`config.mk`:
```
export PLATFORM = asap7
export DESIGN_NAME = data_mem_responder
export DESIGN_NICKNAME = d
export VERILOG_FILES = /design/src/rtl/data_mem_responder.sv
export SDC_FILE = /design/constraint.sdc
export NUM_CORES = 1
export LEC_CHECK = 0
export ABC_AREA = 1
export BUFFER_PORTS_ARGS = -buffer_cell BUFx3_ASAP7_75t_R
export CAP_MARGIN = 10
export CORE_MARGIN = 1.5
export CORE_UTILIZATION = 48
export CORNER = TC
export DETAILED_ROUTE_END_ITERATION = 8
export GPL_TIMING_DRIVEN = 1
export HOLD_SLACK_MARGIN = 5.0
export PLACE_DENSITY = 0.75
export SLEW_MARGIN = 20
export SYNTH_ARGS = -nofsm -noshare
export SYNTH_HDL_FRONTEND = slang
export SYNTH_SLANG_ARGS = --single-unit
export TNS_END_PERCENT = 1
```
`constraint.sdc`:
```
# times in ps, capacitances in fF
create_clock -name CLK -period 410 [get_ports CLK]
set_input_delay 41 -clock CLK [delete_from_list [all_inputs] [get_ports CLK]]
set_output_delay 41 -clock CLK [all_outputs]
set_load 0.5 [all_outputs]
```
`src/rtl/data_mem_responder.sv`:
```
`default_nettype none
// ============================================================================
//  Module   : data_mem_responder
//  Purpose  : Byte-addressed data memory that answers one-word requests from a
//             control unit. A word is moved one byte per cycle (big-endian),
//             then a one-cycle Ready pulse reports completion. A bad request
//             (both strobes, misaligned or out-of-range address) is answered
//             with a Ready+Err pulse and has no side effects.
//  Ports    : CLK     - system clock, rising edge
//             RST     - asynchronous active-high reset
//             mRD     - active-low read strobe
//             mWR     - active-low write strobe
//             DAddr   - byte address of the word access
//             DataIn  - write data
//             DataOut - registered read data (only ever a complete word)
//             Ready   - one-cycle completion pulse
//             Busy    - high while a transfer is in progress
//             Err     - one-cycle error pulse, coincident with Ready
//  Revision : 1.0 - initial release
// ============================================================================
module data_mem_responder #(
    parameter int ADDR_BITS = 7
) (
    input  logic        CLK,
    input  logic        RST,
    input  logic        mRD,
    input  logic        mWR,
    input  logic [31:0] DAddr,
    input  logic [31:0] DataIn,
    output logic [31:0] DataOut,
    output logic        Ready,
    output logic        Busy,
    output logic        Err
);

    localparam int c_DEPTH = 1 << ADDR_BITS;

    localparam logic [1:0] c_IDLE = 2'd0;
    localparam logic [1:0] c_XFER = 2'd1;
    localparam logic [1:0] c_DONE = 2'd2;
    localparam logic [1:0] c_ERR  = 2'd3;

    // Storage starts at zero and is deliberately outside the reset domain.
    logic [7:0] r_mem [0:c_DEPTH-1] = '{default: 8'h00};

    logic [1:0]           r_state;
    logic [1:0]           r_cnt;
    logic                 r_armed;
    logic                 r_is_wr;
    logic [ADDR_BITS-3:0] r_word;    // word index; byte offset comes from r_cnt
    logic [31:0]          r_wdata;
    logic [23:0]          r_shadow;  // first three read bytes; the last joins at DONE

    logic                 w_req;
    logic                 w_bad;
    logic [ADDR_BITS-1:0] w_byte_addr;
    logic [7:0]           w_wbyte;
    logic [7:0]           w_rbyte;

    assign w_req       = ~mRD | ~mWR;
    assign w_bad       = (~mRD & ~mWR) | (|DAddr[1:0]) | (|DAddr[31:ADDR_BITS]);
    assign w_byte_addr = {r_word, r_cnt};
    assign w_rbyte     = r_mem[w_byte_addr];

    // Big-endian: byte offset 0 carries the most significant byte.
    always_comb begin
        w_wbyte = r_wdata[7:0];
        case (r_cnt)
            2'd0:    w_wbyte = r_wdata[31:24];
            2'd1:    w_wbyte = r_wdata[23:16];
            2'd2:    w_wbyte = r_wdata[15:8];
            default: w_wbyte = r_wdata[7:0];
        endcase
    end

    // Reset drops the FSM out of XFER immediately, so no byte is written
    // after a reset even though this block itself has no reset.
    always_ff @(posedge CLK) begin
        if (r_state == c_XFER && r_is_wr) begin
            r_mem[w_byte_addr] <= w_wbyte;
        end
    end

    always_ff @(posedge CLK or posedge RST) begin
        if (RST) begin
            r_state  <= c_IDLE;
            r_cnt    <= 2'd0;
            r_armed  <= 1'b1;
            r_is_wr  <= 1'b0;
            r_word   <= '0;
            r_wdata  <= 32'd0;
            r_shadow <= 24'd0;
            DataOut  <= 32'd0;
            Ready    <= 1'b0;
            Busy     <= 1'b0;
            Err      <= 1'b0;
        end else begin
            Ready <= 1'b0;
            Err   <= 1'b0;

            // Re-arm only once both strobes are seen high, so a strobe held
            // low across completion cannot start a second access.
            if (mRD && mWR) begin
                r_armed <= 1'b1;
            end

            case (r_state)
                c_IDLE: begin
                    if (r_armed && w_req) begin
                        r_armed <= 1'b0;
                        if (w_bad) begin
                            r_state <= c_ERR;
                        end else begin
                            r_state <= c_XFER;
                            r_cnt   <= 2'd0;
                            r_is_wr <= ~mWR;
                            r_word  <= DAddr[ADDR_BITS-1:2];
                            r_wdata <= DataIn;
                            Busy    <= 1'b1;
                        end
                    end
                end
                c_XFER: begin
                    r_cnt <= r_cnt + 2'd1;
                    if (!r_is_wr) begin
                        case (r_cnt)
                            2'd0:    r_shadow[23:16] <= w_rbyte;
                            2'd1:    r_shadow[15:8]  <= w_rbyte;
                            2'd2:    r_shadow[7:0]   <= w_rbyte;
                            default: DataOut         <= {r_shadow, w_rbyte};
                        endcase
                    end
                    if (r_cnt == 2'd3) begin
                        r_state <= c_DONE;
                        Ready   <= 1'b1;
                    end
                end
                c_DONE: begin
                    r_state <= c_IDLE;
                    Busy    <= 1'b0;
                end
                default: begin
                    // Error pulse is registered on leaving ERR: it appears
                    // one cycle after the accept edge.
                    r_state <= c_IDLE;
                    Ready   <= 1'b1;
                    Err     <= 1'b1;
                end
            endcase
        end
    end

endmodule
`default_nettype wire

```
# After elaboration in Yosys (flattened, before gate mapping)
# Memories as Yosys holds them, arrays and structs flattened.
# Cells that the tools add are included.
# word_totals
wordCells	71
memories	1
ram_bits	1024
register_bits	102
inputBits	68
latchBits	0
rom_bits	0
# classes
bitwise	9
reduce_logical	20
n_addsub	1
n_eq_ne	8
n_shift	0
div	0
n_mul	0
n_mux	19
order_cmp	0
# memory_table
memory	words	word_bits	read_ports	rd_clocked_by_memory_dff	write_ports	line_no	source
r_mem	128	8	1	0	1	44	logic [7:0] r_mem [0:c_DEPTH-1] = '{default: 8'h00};
# ops
op	count
OR reduction 25 bit	1
one-hot mux 8 bit (3 select lines)	1
AND reduction 3 bit	7
2-to-1 mux 2 bit	5
2-to-1 mux 1 bit	9
one-hot mux 2 bit (2 select lines)	2
== test 2 bit, second input constant	3
OR reduction 3 bit	2
NOT 1 bit	5
== test 2 x 1 -> 1 bit, second input constant	2
logical NOT 2 bit	2
!= test 2 bit, second input constant	2
one-hot mux 1 bit (2 select lines)	2
nonzero test 2 bit	2
OR reduction 2 bit	2
logical AND 1 bit	3
bitwise OR 1 bit	3
adder 2 x 1 -> 2 bit, second input constant	1
!= test 2 x 1 -> 1 bit, second input constant	1
AND reduction 2 bit	1
AND 1 bit	1

# Longest topological paths before layout
# depth
depth_word	7
depth_mapped	14

# Worst setup path after synthesis
# No wires, ideal clock.
# synth_path
path_kind	reg2reg
start	register r_state[0]
end	memory r_mem[71][1]
slack_ps	73.9
required_ps	392.6
path_buffers	3
setup_ps	17.4
t_arrival_ps	318.7
stages_incl_launch_ff	10
cell_sequence	DFFASRHQNx1 > NOR2x2 > NAND2x2 > OR3x1 > BUFx4f > OR3x1 > BUFx3 > BUFx3 > NOR2x1 > AO21x2
# synth_between
elab_chain_cells	4
# synth_rtl
element	line_no	source
from (decl)	46	logic [1:0] r_state;
from (signal assigned)	86	r_state <= c_IDLE;
from (signal assigned)	112	r_state <= c_ERR;
from (signal assigned)	114	r_state <= c_XFER;
== test 2 x 1 -> 1 bit	79	if (r_state == c_XFER && r_is_wr) begin
logical AND 1 bit	79	
2-to-1 mux 1 bit	79	
2-to-1 mux 1 bit (not written as such)	80	r_mem[w_byte_addr] <= w_wbyte;
to (decl)	44	
# Every way passes these cells.

# Worst setup path after layout
# layout_path
start	register r_cnt[0]
end	register DataOut[2]
# layout_between
elab_chain_cells	4
elab_cells_between_ends	7
cone_classes	2 x eq/ne; 1 x bitwise; 3 x reduce/logical; 1 x memory
# layout_rtl
element	line_no	source
from (decl)	47	logic [1:0] r_cnt;
from (signal assigned)	124	r_cnt <= r_cnt + 2'd1;
branches (longest 4 deep; another with memory read (128 x 8 bit))	n/a	
to (signal assigned)	130	default: DataOut <= {r_shadow, w_rbyte};
to (decl)	30	output logic [31:0] DataOut,
# Parallel ways; which one is timed is not known.
# A chain may end at the register's enable or synchronous reset.

==> tab_implementation.tex <==
\begin{tabular}{lr}
\hline
Metric & Value \\
\hline
\multicolumn{2}{l}{\textbf{Setup path}} \\
Crit path DAT & 548 ps \\
Cell depth of the worst flop-to-flop path & 12 \\
Crit start category & flip-flop \\
Kind of end point of the critical path & flip-flop \\
Worst Path Class, Setup & reg -> reg \\
Worst Path Max Fanout & 70 \\
Required arrival time at the worst endpoint & 506 ps \\
\multicolumn{2}{l}{\textbf{Timing}} \\
Final slew viol count & 0 \\
Final period utilization & 1.103 \\
Final hold slack & about 17 ps \\
Final number of setup-violating endpoints & 39 \\
Maximum clock frequency & approximately 2200 MHz \\
Sum Neg Setup Slack & -1026 ps \\
Setup repair after global routing missed its margin & yes \\
Clock tree skew after final layout & between 10 and 15 ps \\
Worst Tran Pin Value & between 200 and 300 ps \\
Final worst setup slack & -42.41 ps \\
Headroom to the max-slew limit & 0.1377 \\
Tmin final & 452.4 ps \\
Final hold violation count & 0 \\
\multicolumn{2}{l}{\textbf{Job}} \\
Max-capacitance violation count & 0 \\
\multicolumn{2}{l}{\textbf{Finish}} \\
Count of antenna diodes in the layout & 0 \\
Layout Area Growth over Synthesis & 7.010\% \\
Post-route cell area & roughly 900 um\^{}2 \\
Final Net Count & approximately 7200 \\
Filler cell count in the final layout & a little over 8000 \\
Post-route core utilization & 0.5177 \\
Share of layout cells above drive strength 1 & 0.1277 \\
\multicolumn{2}{l}{\textbf{Yosys}} \\
FF+latch count, synth & 1126 \\
Number of warnings printed during yosys synthesis & 1 \\
Distinct cell type count of the synthesized netlist & 34 \\
Instance count of the mapped netlist & around 7000 \\
Post-Syn Area per Cell & approximately 0.12 um\^{}2 \\
Most used flip-flop cell after synthesis & DFFHQNx1 \\
Register area share after synthesis & 0.4012 \\
Post-synthesis cell area & between 800 and 900 um\^{}2 \\
Post-synth ARST share & 0.09059 \\
\multicolumn{2}{l}{\textbf{Worst hold path}} \\
Worst hold path stage count & 7 \\
Worst hold path class & in -> reg \\
\multicolumn{2}{l}{\textbf{Outcome}} \\
Violated checks & negative setup slack \\
Status & finished with violations \\
\multicolumn{2}{l}{\textbf{Clock network}} \\
Clk root buf & BUFx8 \\
Clock H-tree levels & 2 \\
Number of sinks handled by clock tree synthesis & 1126 \\
CTS buffer count & a little under 60 \\
Clock tree from TritonCTS & done \\
Reg clk slew, reported paths & 19 ps \\
Maximum clock path buffer count & 3 \\
Worst skew pair latency & 115 ps \\
\multicolumn{2}{l}{\textbf{Die}} \\
Die outline area & slightly above 2000 um\^{}2 \\
Standard-cell rows & between 150 and 200 \\
Number of ports placed on the die boundary & slightly above 100 \\
Y dimension of the die & around 45 um \\
Die Span X & 44.85 um \\
Initial standard-cell utilization of the core & 0.4837 \\
Placeable Area & between 1500 and 2000 um\^{}2 \\
\multicolumn{2}{l}{\textbf{Placement}} \\
Weighted congestion at the end of routability-driven global placement & approximately 0.6 \\
Detailed placer's ending HPWL & around 12 mm \\
Port Buffers & about 100 \\
Post-Place Cell Area & between 800 and 900 um\^{}2 \\
\multicolumn{2}{l}{\textbf{Power and ir drop}} \\
Power per unit of standard cell area & a little over 9000 nW/um\^{}2 \\
Pwr Total & around 8200 uW \\
Static power due to leakage & 0.8761 uW \\
Max IR drop VDD & 8.439 mV \\
\multicolumn{2}{l}{\textbf{Global routing}} \\
Remaining global-route overflow & 0 \\
Overall track demand over capacity in global routing & 0.1071 \\
Via count of the first global-routing pass & between 50000 and 60000 \\
Pin count of the biggest net entering global routing & 75 \\
Global-route wire length before repair & 27.85 mm \\
\multicolumn{2}{l}{\textbf{Route}} \\
Number of optimization iterations in the first detailed-route pass & 6 \\
Residual antenna-violating net count after detailed routing & 0 \\
Final wirelength & around 19 mm \\
Vias per cell & 7.543 \\
Total via count after detailed routing & around 57000 \\
DRC Markers & 0 \\
Average wire length per cell after detail routing & roughly 2.4 um \\
Drt initial violations & around 1300 \\
\hline
\end{tabular}
[what timing repair did]
item	in CTS	in global routing
hold endpoints to repair	128	0
gates resized for setup	2	154
pin swaps	0	66
cloned	0	9
setup endpoints to repair	2	235
hold buffers	163	0
setup buffers	0	9
[stage by stage]
step           setup slack [ps]  std cells
2_1_floorplan             73.94       7085
3_3_place_gp              6.362       7294
3_5_place_dp            0.05854       7294
4_1_cts                  0.6399       7565
5_1_grt                  -33.79       7583
6_report                 -42.41       7583
[cell usage after synthesis, types with 9 or more instances]
master       instances  area share
NOR2x1            1225        0.13
INVx1             1135       0.059
DFFHQNx1          1024        0.36
AO21x1            1000        0.10
NAND2x1            727       0.076
AOI21x1            418       0.058
BUFx3              292       0.030
AOI22x1            257       0.045
BUFx2              228       0.020
OR3x1              130       0.014
NAND3x1            128       0.024
DFFASRHQNx1        102       0.046
AO21x2              91       0.011
BUFx4f              63      0.0087
AND3x1              41      0.0043
OAI21x1             34      0.0047
BUFx6f              16      0.0028
OR4x1               15      0.0018
AO22x1               9      0.0014
BUFx5                9      0.0012
[registers in the layout, indices dropped and copies added (netlist names)]
name	flops
DataOut	32
Ready	1
r_word	5
r_state	2
r_wdata	32
r_is_wr	1
r_armed	1
r_mem	1024
Err	1
r_shadow	24
Busy	1
r_cnt	2
[worst max-delay path, cell delays in order, from the launching register on]
cell and delay (ps):
DFFASRHQNx1 66, BUFx3 29, BUFx10 32, NAND2x1 58, AOI21x1 21, NOR2x1 20
AOI21x1 13, NAND2x1 25, NAND2x1 16, OAI21x1 20, NAND2x1 16, NOR2x2 23
AOI21x1 13
[kinds of logic (layout without fill, tap and decap cells)]
| family | Yosys count | after routing | synth area share |
|---|---|---|---|
| flops | 1126 | 1126 | 0.4012 |
| compound gates | 1819 | 1819 | 0.2258 |
| simple gates | 2285 | 2285 | 0.2499 |
| buf+inv | 1753 | 1865 | 0.1231 |
| other cells | 1 | 102 | 0.00005203 |
[cells in the final DEF, fill, tap and decap left out, types with 9 or more instances in the layout]
cell         count
DFFASRHQNx1    102
BUFx16f         60
INVx1         1133
OR4x1           15
BUFx4f          19
AND3x1          41
NAND2x1        685
AOI21x1        418
OR3x2           31
AO22x1           9
INVx3           13
NOR2x2          15
BUFx3          300
OR3x1          105
BUFx6f          96
NAND3x1        128
AOI22x1        257
NOR2x1        1217
BUFx12f         25
DFFHQNx1      1024
TIEHIx1        102
AO21x2          91
AO21x1        1000
NAND2x2         43
BUFx2          171
BUFx24          14
BUFx10          17
OAI21x1         34
[final timing paths]
check                        endpoint  slack, ps  startpoint
setup / recovery           DataOut[2]        -42    r_cnt[0]
hold / removal             r_state[1]         17   DAddr[16]
setup reg to reg           DataOut[2]        -42    r_cnt[0]
hold reg to reg                  Busy         58        Busy
max in group asynchronous     r_armed        271         RST
min in group asynchronous  r_state[1]         23         RST
[layout make-up]
type	count	area, um^2	share of cell area
well taps	386	11.26	0.01251
repair buffers	618	67.35	0.07486
clock inverters	17	1.720	0.001912
multi-input cells	4104	403.2	0.4482
inverters	1139	50.16	0.05575
tie cells	102	4.461	0.004959
flip-flops and latches	1126	337.3	0.3749
clock buffers	91	24.20	0.02690
[report_power, final]
group / leakage, uW / internal, uW / switching (uW)
clock: 0.0393 / 1260 / 1170
sequential: 0.240 / 3310 / 41.6
combinational: 0.597 / 737 / 1730
[routing by layer]
metal / track usage / vias to the layer above / wire length (um) / share of wire
M3: 0.2251 / 3485 / 9245 / 0.50
M4: 0.01763 / 309 / 2067 / 0.11
M2: 0.2605 / 31500 / 6878 / 0.37
M5: 0.01544 / 2 / 384 / 0.021
M6: 0 / 0 / 1 / 0.000054
M7: 0 / - / 0 / 0
M1: - / 21910 / - / -
(Power assumes the default switching activity.)
